### src/rtl/snooze_controller.sv
// ---------------------------------------------------------------------------
// snooze_controller
//
// Sits beside an alarm clock core and decides what happens while the alarm
// rings: snooze (reprogram the alarm a few minutes later), dismiss (stop it
// and put the original alarm time back), or act automatically when nobody
// attends the ringing for too long.
//
// Parameters
//   SNOOZE_MIN    snooze interval in minutes (1..59)
//   MAX_SNOOZE    consecutive snoozes allowed per alarm event (1..7)
//   RING_TIMEOUT  seconds of unattended ringing before automatic action (2..255)
//
// Ports
//   clock_1s      in   1 Hz timebase, all state updates on its rising edge
//   reset         in   asynchronous, active-high
//   alarm         in   ringing indication from the core
//   snooze_btn    in   snooze button level
//   dismiss_btn   in   dismiss button level
//   cur_hour1/0, cur_min1/0   in   current time, BCD
//   stop_alarm    out  one-cycle pulse to the core's alarm stop input
//   load_alarm    out  one-cycle pulse to the core's alarm load input
//   alm_hour1/0, alm_min1/0   out  alarm time to load, BCD, held between loads
//   snooze_count  out  snoozes taken during the current alarm event
//   state         out  0 IDLE, 1 RING, 2 CLEAR
//   timed_out     out  sticky flag, set when the ring timeout fires
// ---------------------------------------------------------------------------
module snooze_controller #(
   parameter int SNOOZE_MIN   = 5,
   parameter int MAX_SNOOZE   = 3,
   parameter int RING_TIMEOUT = 60
) (
   input  logic       clock_1s,
   input  logic       reset,
   input  logic       alarm,
   input  logic       snooze_btn,
   input  logic       dismiss_btn,
   input  logic [1:0] cur_hour1,
   input  logic [3:0] cur_hour0,
   input  logic [3:0] cur_min1,
   input  logic [3:0] cur_min0,
   output logic       stop_alarm,
   output logic       load_alarm,
   output logic [1:0] alm_hour1,
   output logic [3:0] alm_hour0,
   output logic [3:0] alm_min1,
   output logic [3:0] alm_min0,
   output logic [2:0] snooze_count,
   output logic [1:0] state,
   output logic       timed_out
);

   typedef enum logic [1:0] {
      IDLE  = 2'd0,
      RING  = 2'd1,
      CLEAR = 2'd2,
      BAD   = 2'd3
   } state_t;

   localparam logic [6:0] SNOOZE_M7 = 7'(SNOOZE_MIN);
   localparam logic [2:0] MAX_CNT   = 3'(MAX_SNOOZE);
   localparam logic [7:0] RING_LAST = 8'(RING_TIMEOUT - 1);

   state_t     state_q, state_d;
   logic [7:0] ring_cnt, ring_cnt_d;
   logic [2:0] snooze_cnt_d;
   logic       timed_out_d;
   logic       stop_d, load_d;
   logic [1:0] alm_hour1_d;
   logic [3:0] alm_hour0_d, alm_min1_d, alm_min0_d;

   // Original alarm time, remembered at the first ring of an alarm event so
   // that a dismiss after snoozing can put the alarm back where it was.
   logic [1:0] orig_hour1, orig_hour1_d;
   logic [3:0] orig_hour0, orig_hour0_d, orig_min1, orig_min1_d, orig_min0, orig_min0_d;

   // Snooze target time (current time + SNOOZE_MIN), BCD.
   logic [6:0] min_sum, min_wrap, min_tens, min_ones;
   logic [5:0] hour_sum, hour_wrap, hour_tens, hour_ones;
   logic       hour_carry;
   logic [1:0] snz_hour1;
   logic [3:0] snz_hour0, snz_min1, snz_min0;

   logic       go_snooze, go_dismiss, go_ext;

   assign state = state_q;

   // Snooze arithmetic: convert BCD to binary minutes and hours, add the
   // interval with a carry into the hour, wrap at midnight, and split back
   // into BCD digits.
   always_comb begin
      min_sum    = {3'b000, cur_min1} * 7'd10 + {3'b000, cur_min0} + SNOOZE_M7;
      hour_carry = 1'b0;
      min_wrap   = min_sum;
      if (min_sum >= 7'd60) begin
         min_wrap   = min_sum - 7'd60;
         hour_carry = 1'b1;
      end
      hour_sum  = {4'b0000, cur_hour1} * 6'd10 + {2'b00, cur_hour0} + {5'b00000, hour_carry};
      hour_wrap = (hour_sum == 6'd24) ? 6'd0 : hour_sum;
      min_tens  = min_wrap / 7'd10;
      min_ones  = min_wrap - min_tens * 7'd10;
      hour_tens = hour_wrap / 6'd10;
      hour_ones = hour_wrap - hour_tens * 6'd10;
      snz_min1  = 4'(min_tens);
      snz_min0  = 4'(min_ones);
      snz_hour1 = 2'(hour_tens);
      snz_hour0 = 4'(hour_ones);
   end

   // State register plus every registered output. Pulses and alarm digits
   // are registered so the core sees clean, glitch-free load/stop strobes.
   always_ff @(posedge clock_1s or posedge reset) begin
      if (reset) begin
         state_q      <= IDLE;
         ring_cnt     <= 8'd0;
         snooze_count <= 3'd0;
         timed_out    <= 1'b0;
         stop_alarm   <= 1'b0;
         load_alarm   <= 1'b0;
         alm_hour1    <= 2'd2;
         alm_hour0    <= 4'd4;
         alm_min1     <= 4'd0;
         alm_min0     <= 4'd0;
         orig_hour1   <= 2'd2;
         orig_hour0   <= 4'd4;
         orig_min1    <= 4'd0;
         orig_min0    <= 4'd0;
      end else begin
         state_q      <= state_d;
         ring_cnt     <= ring_cnt_d;
         snooze_count <= snooze_cnt_d;
         timed_out    <= timed_out_d;
         stop_alarm   <= stop_d;
         load_alarm   <= load_d;
         alm_hour1    <= alm_hour1_d;
         alm_hour0    <= alm_hour0_d;
         alm_min1     <= alm_min1_d;
         alm_min0     <= alm_min0_d;
         orig_hour1   <= orig_hour1_d;
         orig_hour0   <= orig_hour0_d;
         orig_min1    <= orig_min1_d;
         orig_min0    <= orig_min0_d;
      end
   end

   // Next-state and next-output logic. In RING the decision is ranked:
   // dismiss, then snooze, then the core stopping the alarm on its own, then
   // the ring timeout. A snooze or timeout with no snoozes left degrades to a
   // dismiss so the user is never left without an alarm stop.
   always_comb begin
      state_d      = state_q;
      ring_cnt_d   = ring_cnt;
      snooze_cnt_d = snooze_count;
      timed_out_d  = timed_out;
      stop_d       = 1'b0;
      load_d       = 1'b0;
      alm_hour1_d  = alm_hour1;
      alm_hour0_d  = alm_hour0;
      alm_min1_d   = alm_min1;
      alm_min0_d   = alm_min0;
      orig_hour1_d = orig_hour1;
      orig_hour0_d = orig_hour0;
      orig_min1_d  = orig_min1;
      orig_min0_d  = orig_min0;
      go_snooze    = 1'b0;
      go_dismiss   = 1'b0;
      go_ext       = 1'b0;

      case (state_q)
         IDLE: begin
            if (dismiss_btn) begin
               timed_out_d = 1'b0;
            end
            if (alarm) begin
               state_d    = RING;
               ring_cnt_d = 8'd0;
               // Only the first ring of an event is the user's real alarm time.
               if (snooze_count == 3'd0) begin
                  orig_hour1_d = cur_hour1;
                  orig_hour0_d = cur_hour0;
                  orig_min1_d  = cur_min1;
                  orig_min0_d  = cur_min0;
               end
            end
         end

         RING: begin
            if (ring_cnt != RING_LAST) begin
               ring_cnt_d = ring_cnt + 8'd1;
            end

            if (dismiss_btn) begin
               go_dismiss = 1'b1;
            end else if (snooze_btn) begin
               if (snooze_count < MAX_CNT) go_snooze = 1'b1;
               else                        go_dismiss = 1'b1;
            end else if (!alarm) begin
               go_ext = 1'b1;
            end else if (ring_cnt == RING_LAST) begin
               timed_out_d = 1'b1;
               if (snooze_count < MAX_CNT) go_snooze = 1'b1;
               else                        go_dismiss = 1'b1;
            end

            if (go_snooze) begin
               state_d      = CLEAR;
               stop_d       = 1'b1;
               load_d       = 1'b1;
               snooze_cnt_d = snooze_count + 3'd1;
               alm_hour1_d  = snz_hour1;
               alm_hour0_d  = snz_hour0;
               alm_min1_d   = snz_min1;
               alm_min0_d   = snz_min0;
            end

            // Dismiss and external stop share the restore path; only the
            // stop pulse differs, since the core already stopped itself.
            if (go_dismiss || go_ext) begin
               state_d      = CLEAR;
               stop_d       = go_dismiss;
               snooze_cnt_d = 3'd0;
               if (snooze_count != 3'd0) begin
                  load_d      = 1'b1;
                  alm_hour1_d = orig_hour1;
                  alm_hour0_d = orig_hour0;
                  alm_min1_d  = orig_min1;
                  alm_min0_d  = orig_min0;
               end
            end
         end

         CLEAR: begin
            // Wait for the core to drop alarm so one ring is handled once.
            if (!alarm) begin
               state_d = IDLE;
            end
         end

         default: begin
            state_d = IDLE;
         end
      endcase
   end

endmodule

### config.mk
export PLATFORM = asap7
export DESIGN_NAME = snooze_controller
export DESIGN_NICKNAME = d
export VERILOG_FILES = /design/src/rtl/snooze_controller.sv
export SDC_FILE = /design/constraint.sdc
export NUM_CORES = 1
export LEC_CHECK = 0
export BUFFER_PORTS_ARGS = -buffer_cell BUFx2_ASAP7_75t_R
export CAP_MARGIN = 0
export CELL_PAD_IN_SITES_DETAIL_PLACEMENT = 2
export CELL_PAD_IN_SITES_GLOBAL_PLACEMENT = 2
export CORE_AREA = 1 1 12.5 12.7
export CORNER = TC
export CTS_CLUSTER_SIZE = 14
export DETAILED_ROUTE_END_ITERATION = 10
export DIE_AREA = 0 0 13.5 13.7
export PLACE_DENSITY_LB_ADDON = 0.12
export SLEW_MARGIN = 20
export SYNTH_ARGS = -nofsm -noshare
export SYNTH_HDL_FRONTEND = slang
export SYNTH_SLANG_ARGS = --single-unit
### constraint.sdc
# times in ps, capacitances in fF
create_clock -name clock_1s -period 853 [get_ports clock_1s]
set_input_delay 85.3 -clock clock_1s [delete_from_list [all_inputs] [get_ports clock_1s]]
set_output_delay 85.3 -clock clock_1s [all_outputs]
set_load 2 [all_outputs]
== Word-level counts from Yosys, hierarchy flattened ==
Index checks and enable logic that the tools add are counted.

* Flip-flop bits (word level): 44
* Input port bits: 19
* Output and inout bits: 22
* Word-level logic and storage cells: 109

* $add $sub $neg: 9
* $mul: 4
* Divide/modulo/power cells: 2
* $lt $le $gt $ge: 2
* Equality and inequality tests: 14
* Mux-type cells: 53
* Reductions and logical operators: 11

{| class="wikitable"
|+ Operators with widths
! cell !! number
|-
| $mux W4 || 9
|-
| $mux W1 || 28
|-
| $mux W8 || 2
|-
| $ne A2 B2 Y1 const B || 8
|-
| $pmux W8 S2 || 1
|-
| $mux W2 || 7
|-
| $reduce_and A3 Y1 || 3
|-
| $add A8 B1 Y8 const B || 1
|-
| $eq A8 B6 Y1 const B || 1
|-
| $ne A8 B6 Y1 const B || 1
|-
| $sub A4 B4 Y4 || 2
|-
| $add A7 B3 Y7 const B || 1
|-
| $add A7 B4 Y7 || 1
|-
| $div A7 B4 Y7 const B || 1
|-
| $ge A7 B6 Y1 const B || 1
|-
| $mul A7 B3 Y3 const B || 1
|-
| $mux W7 || 1
|-
| $sub A7 B6 Y7 const B || 1
|-
| $add A6 B1 Y6 || 1
|-
| $add A6 B4 Y6 || 1
|-
| $div A6 B4 Y6 const B || 1
|-
| $eq A6 B5 Y1 const B || 1
|-
| $mul A4 B3 Y6 const B || 1
|-
| $mul A6 B3 Y3 const B || 1
|-
| other kinds (17) || 19
|}

== Logic depth before layout (Yosys ltp) ==
Gate-level depths: netlist of the first run.

* Depth in word-level cells: 14
* Gate-level depth with buffers: 23
* Gate-level depth less buffers: 21

== Worst setup path after synthesis of the first run ==
No wires, ideal clock.

* Path kind: input -> register
* From: input cur_min1[0]
* To: register alm_hour0[2]
* Data arrival time: 734.5 ps
* Setup slack: 90.0 ps
* Cell stages on the path: 20
* Cell sequence: FAx1 > FAx1 > XNOR2x2 > XNOR2x2 > OR3x1 > OR4x1 > NAND2x1 > OR2x2 > BUFx6f > NAND2x1 > FAx1 > OA211x2 > AOI211x1 > AO21x1 > BUFx3 > OR2x4 > OR3x1 > OA211x2 > OR4x1 > AOI22x1

* Cells in the longest elaborated chain, start to end: 14

{| class="wikitable"
|+ Ends and longest elaborated chain
! what !! RTL line !! source
|-
| start: declaration || 40 || <nowiki>input logic [3:0] cur_min1,</nowiki>
|-
| $mul A4 B3 Y6 * || 92 || <nowiki>min_sum = {3'b000, cur_min1} * 7'd10 + {3'b000, cur_min0} + SNOOZE_M7;</nowiki>
|-
| $add A7 B4 Y7 * || 92 ||
|-
| $add A7 B3 Y7 * || 92 ||
|-
| $ge A7 B6 Y1 * || 95 || <nowiki>if (min_sum >= 7'd60) begin</nowiki>
|-
| $mux W1 * || 95 ||
|-
| $add A6 B1 Y6 * || 99 || <nowiki>hour_sum = {4'b0000, cur_hour1} * 6'd10 + {2'b00, cur_hour0} + {5'b00000, hour_carry};</nowiki>
|-
| $eq A6 B5 Y1 || 100 || <nowiki>hour_wrap = (hour_sum == 6'd24) ? 6'd0 : hour_sum;</nowiki>
|-
| $mux W6 * || 100 ||
|-
| $div A6 B4 Y6 || 103 || <nowiki>hour_tens = hour_wrap / 6'd10;</nowiki>
|-
| $mul A6 B3 Y3 || 104 || <nowiki>hour_ones = hour_wrap - hour_tens * 6'd10;</nowiki>
|-
| $sub A4 B4 Y4 * || 104 ||
|-
| $mux W4 * || 206 || <nowiki>if (go_snooze) begin</nowiki>
|-
| $mux W4 || 223 || <nowiki>if (snooze_count != 3'd0) begin</nowiki>
|-
| $mux W4 * || 219 || <nowiki>if (go_dismiss || go_ext) begin</nowiki>
|-
| end signal: assignment || 137 || <nowiki>alm_hour0 <= alm_hour0_d;</nowiki>
|-
| end: declaration || 45 || <nowiki>output logic [3:0] alm_hour0,</nowiki>
|}

Every way passes the cells marked *; elsewhere a longest branch is shown, timed or not.
A chain may end at the register's enable or synchronous reset.

== Final worst setup path of the first run ==
Same ends and word-level chain as after synthesis.

==> summary.md, run 1 <==
| Metric | Value |
|---|---|
| Status | completed |
| Post-Syn Area | 51.2 sq um |
| Max-slew headroom | 28.1% |
| Routed wire length | 1.15 mm |
| Largest net degree at the start of global routing | 45 |
| Nets | 481 |
| Clock latency on the worst-skew pair | 57 ps |
| VDD IR max | 1.35 mV |
| Cells after synthesis | 385 |
| Die Span X | 13.5 um |
| Starting Density | 38.5% |
| Final WS setup | 75.4 ps |
| Max Cap Violations | 0 |
| Most used cell, CP | FAx1 |
| Final setup fails | 0 |
| Sink Count | 44 |
| Diodes inserted | 0 |
| Vias in the first global route | 3,674 |
| CTS root buf | BUFx4 |
| Ratio of cells with drive above 1 in the final layout | 32.2% |
| Final RePlAce weighted congestion | 0.522 |
| Tot GR Track Use | 7.72% |
| Post-DP HPWL | 906 um |
| Fill cells | 895 |
| Critical path type | input pin to flop |
| Yosys warns | 1 |
| Worst setup EP type | flop |
| Layout area overhead | 11.8% |
| Clk_skew | 3.36 ps |
| Max stage delay cell, worst path | FAx1 |
| Achievable Freq | 1.29 GHz |
| Finished Layout Cells | 543 |
| Hold_buf cts | 0 |
| Commonest non-fill, non-tap cell in the layout | INVx1 |
| Synthesis-stage register bit count | 44 |
| Final ANT Viol Nets | 0 |
| DR WL/cell | 2.12 um |
| Reg clk slew, reported paths | 24 ps |
| GRT Residual Overflow | 0 |
| H-tree depth | 2 |
| Slew Viols, Final | 0 |
| Library cells used by synthesis | 40 |
| Commonest cells after routing, fill and taps aside | INVx1, DFFASRHQNx1, TIEHIx1 |
| Inserted Clock Buffers | 5 |
| First-pass GRT wire length | 1.86 mm |
| Least-Margin Pin Slew | 230 ps |
| Final Hold Fails | 0 |
| CTS tree | done |
| First-pass DRT Iterations | 3 |
| Crit-path cells | BUFx2 > FAx1 > FAx1 > XNOR2x2 > XNOR2x2 > OR3x1 > OR4x1 > NAND2x1 > OR2x2 > NAND2x1 > FAx1 > OA211x2 > AOI211x1 > AO21x1 > OR2x4 > OR3x1 > OA211x2 > OR4x1 > AOI22x1 |
| Tot Pwr | 0.000329 W |
| Syn avg cell area | 0.133 sq um |
| IO Count | 41 |
| Final Cycle Share | 91.2% |
| Die ar. | 185 sq um |
| Setup tns final | 0 ps |
| Setup WS pre-CTS | 11.1 ps |
| # DRC | 0 |
| Critical path fanouts, max | 8 |
| Critical Path Source Type | input pin |
| Core box area | 133 sq um |
| Req. time, crit path | 890 ps |
| Worst path max stage delay | 106 ps |
| Via Count | 3,689 |
| Dpl cells | 536 |
| Multi-input gate area | 30.2 sq um |
| Iter 0 DRT Violations | 68 |
| Reg area | 16.7 sq um |
| Setup bufs post-CTS | 0 |
| Post-cts resize count | 0 |
| Critical path arrival | 814 ps |
| Period minus WS final | 778 ps |
| PortBufs | 40 |
| Routed vias/inst | 6.79 |
| Pwr Density | 5740 mW/mm^2 |
| LEAKAGE | 38.4 nW |
| RSZ-0062 raised after global routing | no |
| Die H | 13.7 um |
| Worst hold path type | input pin to flop |
| Num rows | 43 |
| Clock tree buffer depth | 2 |
| Layout Utilization | 43.1% |
| Sequential cell area fraction in the yosys report | 32.6% |
area by class of cell:
| class | instances | share of cell area, % |
|---|---|---|
| Timing Repair Buffer | 41 | 5.25 |
| Multi-Input combinational cell | 272 | 52.7 |
| Clock buffer | 7 | 1.38 |
| Tap cell | 86 | 4.38 |
| Tie cell | 44 | 3.36 |
| Sequential cell | 44 | 29.1 |
| Inverter | 49 | 3.77 |
synthesized netlist by cell type, drive strengths merged:
| master | number | area, sq um |
|---|---|---|
| OA211 | 9 | 1.05 |
| OR3 | 17 | 1.49 |
| AND5 | 2 | 0.233 |
| OA31 | 3 | 0.656 |
| NOR2 | 10 | 0.875 |
| OR2 | 11 | 0.991 |
| AO221 | 1 | 0.146 |
| OA21 | 29 | 2.96 |
| AOI21 | 9 | 1.05 |
| AOI22 | 11 | 1.60 |
| XOR2 | 12 | 1.94 |
| AND4 | 1 | 0.102 |
| OR4 | 8 | 0.816 |
| NAND3 | 3 | 0.481 |
| MAJ | 4 | 0.539 |
| OAI21 | 10 | 1.17 |
| AND2 | 17 | 1.55 |
| OAI22 | 1 | 0.146 |
| INV | 49 | 2.14 |
| AO31 | 1 | 0.233 |
| BUF | 19 | 2.16 |
| AO32 | 11 | 1.28 |
| OA22 | 2 | 0.292 |
| AOI211 | 2 | 0.350 |
| AO21 | 19 | 1.66 |
| AND3 | 28 | 2.45 |
| AO211 | 1 | 0.233 |
| DFFASRHQN | 44 | 16.7 |
| TIEHI | 1 | 0.0437 |
| AO22 | 1 | 0.131 |
| XNOR2 | 12 | 1.95 |
| FA | 5 | 1.02 |
| NAND2 | 32 | 2.80 |
metrics by stage:
step / area, sq um / hold slack [ps]
after floorplan: 53.1 / 55.1
after global placement: 56.5 / 57.1
after global routing: 57.3 / 48.7
after CTS: 57.3 / 49.5
final: 57.3 / 51.0
after detailed placement: 56.5 / 57.4
path summary, 6_finish.rpt:
check	from	slack, ps	to	depth (start not counted)
hold / removal	cur_min0[1]	51	orig_min0[1]	2
max in group asynchronous	reset	688	orig_hour1[1]	2
min in group asynchronous	reset	69	alm_hour0[0]	2
setup / recovery	cur_min1[0]	75	alm_hour0[2]	19
setup reg to reg	ring_cnt[0]	429	alm_hour1[0]	8
hold reg to reg	alm_hour1[1]	56	alm_hour1[1]	1
logic make-up (layout without fill, tap and decap cells):
logic type / after synthesis / after routing / synth area share (%)
flops: 44 / 44 / 32.6
compound gates: 110 / 110 / 25.3
fa+ha+maj: 9 / 9 / 3.05
simple gates: 129 / 129 / 23.0
xor+xnor: 24 / 24 / 7.60
other cells: 1 / 44 / 0.0854
buf+inv: 68 / 97 / 8.40
state kept, by name (all words and copies together), names as in the netlist:
name	count
orig_hour0	4
timed_out	1
alm_hour0	4
ring_cnt	8
orig_min1	4
orig_min0	4
state	2
alm_hour1	2
load_alarm	1
stop_alarm	1
orig_hour1	2
snooze_count	3
alm_min0	4
alm_min1	4
layer usage:
| metal | global-route usage (%) | part of all wire [%] | vias to the layer above | wire [um] |
|---|---|---|---|---|
| M1 | - | - | 1411 | - |
| M2 | 18.4 | 43 | 2144 | 500 |
| M3 | 15.9 | 50 | 111 | 577 |
| M4 | 1.26 | 4.1 | 23 | 47 |
| M5 | 1.85 | 2.3 | 0 | 27 |
| M6 | 0 | 0 | 0 | 0 |
| M7 | 0 | 0 | - | 0 |
report_power, final:
part	switching [W]	internal [W]	total [W]	leakage (nW)
registers	0.0000185	0.0000900	0.000108	7.63
clock network	0.0000191	0.0000167	0.0000358	0.972
logic	0.000100	0.0000842	0.000184	29.8
worst max-delay path, delay by kind of cell:
family	cells	cell delay (ps)
xor+xnor	2	84
fa+ha+maj	3	189
compound gates	5	144
buf+inv	1	26
simple gates	8	282
No activity file was read; power rests on OpenSTA's default activity.
==> run 2: changes to the inputs <==
- RECOVER_POWER: default -> 100
==> summary.md, run 2 (synthesized netlist as in run 1, its figures left out) <==
| Metric | Value |
|---|---|
| Ratio of cells with drive above 1 in the final layout | 31.9% (was 32.2%) |
| Final RePlAce weighted congestion | 0.522 (unchanged) |
| Layout Utilization | 43.1% (about the same) |
| Critical path arrival | 814 ps (about the same) |
| Final ANT Viol Nets | 0 (unchanged) |
| Die H | 13.7 um (unchanged) |
| # DRC | 0 (unchanged) |
| DR WL/cell | 2.12 um (unchanged) |
| Status | finished, violations left (was completed) |
| Largest register FFs | 8 (unchanged) |
| Commonest cells after routing, fill and taps aside | INVx1, DFFASRHQNx1, TIEHIx1 (unchanged) |
| GRT Residual Overflow | 0 (unchanged) |
| Pwr Density | 5740 mW/mm^2 (about the same) |
| RSZ-0062 raised after global routing | no (unchanged) |
| H-tree depth | 2 (unchanged) |
| DR WL M3 | 577 um (unchanged) |
| Setup bufs post-CTS | 0 (unchanged) |
| CTS tree | done (unchanged) |
| Clk_skew | 3.36 ps (unchanged) |
| Achievable Freq | 1.29 GHz (unchanged) |
| Critical Path Source Type | input pin (unchanged) |
| Worst hold path type | input pin to flop (unchanged) |
| Max Cap Violations | 0 (unchanged) |
| Num rows | 43 (unchanged) |
| VDD IR max | 1.35 mV (about the same) |
| Req. time, crit path | 890 ps (about the same) |
| Starting Density | 38.5% (unchanged) |
| First-pass DRT Iterations | 3 (unchanged) |
| Final setup fails | 0 (unchanged) |
| WL M4 | 47 um (unchanged) |
| Tot GR Track Use | 7.72% (unchanged) |
| Final Hold Fails | 0 (unchanged) |
| Worst setup EP type | flop (unchanged) |
| Routed wire length | 1.15 mm (unchanged) |
| Least-Margin Pin Slew | 411 ps (was 230 ps) |
| Setup tns final | 0 ps (unchanged) |
| CTS root buf | BUFx4 (unchanged) |
| Nets | 481 (unchanged) |
| IO Count | 41 (unchanged) |
| Slew Viols, Final | 45 (was 0) |
| Iter 0 DRT Violations | 68 (unchanged) |
| Max-slew headroom | -28.4% (was 28.1%) |
| Largest register by flop count | ring_cnt (unchanged) |
| Core box area | 133 sq um (unchanged) |
| Post-DP HPWL | 906 um (unchanged) |
| Hold_buf cts | 0 (unchanged) |
| Clock tree buffer depth | 2 (unchanged) |
| Via Count | 3,689 (unchanged) |
| Layout area overhead | 11.8% (about the same) |
| Critical path type | input pin to flop (unchanged) |
| Diodes inserted | 0 (unchanged) |
| Vias in the first global route | 3,674 (unchanged) |
| PortBufs | 40 (unchanged) |
| Sink Count | 44 (unchanged) |
| Die Span X | 13.5 um (unchanged) |
| M2 wire length | 500 um (unchanged) |
| Post-cts resize count | 0 (unchanged) |
| Die ar. | 185 sq um (unchanged) |
| Fill cells | 896 (was 895) |
| Commonest non-fill, non-tap cell in the layout | INVx1 (unchanged) |
| Inserted Clock Buffers | 5 (unchanged) |
| Final Cycle Share | 91.2% (unchanged) |
| Clock latency on the worst-skew pair | 57 ps (about the same) |
| First-pass GRT wire length | 1.86 mm (unchanged) |
| Critical path fanouts, max | 8 (unchanged) |
| Largest net degree at the start of global routing | 45 (unchanged) |
| Failing checks | slew limit |
| LEAKAGE | 38.4 nW (about the same) |
| Period minus WS final | 778 ps (unchanged) |
| Routed vias/inst | 6.79 (unchanged) |
| Reg clk slew, reported paths | 24 ps (about the same) |
run 2: cell count changes in the layout (fill, tap and decap cells not counted):
cell,delta
INVx1,+1
INVx2,-1
run 2: area by class of cell:
type | count | area, sq um | share of cell area (%)
Tie cell | 44 | 1.92 | 3.36
Multi-Input combinational cell | 272 | 30.2 | 52.8
Tap cell | 86 | 2.51 | 4.38
Sequential cell | 44 | 16.7 | 29.1
Clock buffer | 7 | 0.787 | 1.38
Timing Repair Buffer | 41 | 3.00 | 5.25
Inverter | 49 | 2.14 | 3.74
run 2: metrics by stage:
| stage | cell area (sq um) | hold slack (ps) | instances | setup slack (ps) | total power (W) |
|---|---|---|---|---|---|
| 6_report | 57.2 | 51.0 | 543 | 75.4 | 0.000329 |
| 5_1_grt | 57.2 | 48.7 | 543 | 46.5 | 0.000344 |
| 4_1_cts | 57.3 | 49.5 | 543 | 73.5 | 0.000332 |
| 3_5_place_dp | 56.5 | 57.4 | 536 | 11.1 | 0.000296 |
| 3_3_place_gp | 56.5 | 57.1 | 536 | 26.1 | 0.000294 |
| 2_1_floorplan | 53.1 | 55.1 | 428 | 90.0 | 0.000267 |
run 2: final timing paths:
| kind | endpoint | startpoint | cells after the start | slack, ps |
|---|---|---|---|---|
| setup / recovery | alm_hour0[2] | cur_min1[0] | 19 | 75 |
| max in group asynchronous | orig_hour1[1] | reset | 2 | 578 |
| hold / removal | orig_min0[1] | cur_min0[1] | 2 | 51 |
| min in group asynchronous | alm_hour0[0] | reset | 2 | 128 |
| hold reg to reg | alm_hour1[1] | alm_hour1[1] | 1 | 56 |
| setup reg to reg | alm_hour1[0] | ring_cnt[0] | 8 | 429 |
run 2: layer usage:
layer / vias to the layer above / global-route usage (%) / share of wire, %
M7: - / 0 / 0
M1: 1411 / - / -
M3: 111 / 15.9 / 50
M6: 0 / 0 / 0
M4: 23 / 1.26 / 4.1
M5: 0 / 1.85 / 2.3
M2: 2144 / 18.4 / 43
run 2: worst max-delay path, cell delays in order:
cell and delay (ps):
BUFx2 26, FAx1 106, FAx1 50, XNOR2x2 39, XNOR2x2 45, OR3x1 32
OR4x1 51, NAND2x1 29, OR2x2 39, NAND2x1 17, FAx1 33, OA211x2 36
AOI211x1 10, AO21x1 45, OR2x4 44, OR3x1 29, OA211x2 37, OR4x1 41
AOI22x1 15
run 2: where the power goes:
group | total (W) | switching [W] | internal, W
sequential | 0.000109 | 0.0000185 | 0.0000901
combinational | 0.000184 | 0.000100 | 0.0000842
clock | 0.0000358 | 0.0000191 | 0.0000167
total | 0.000329 | 0.000138 | 0.000191
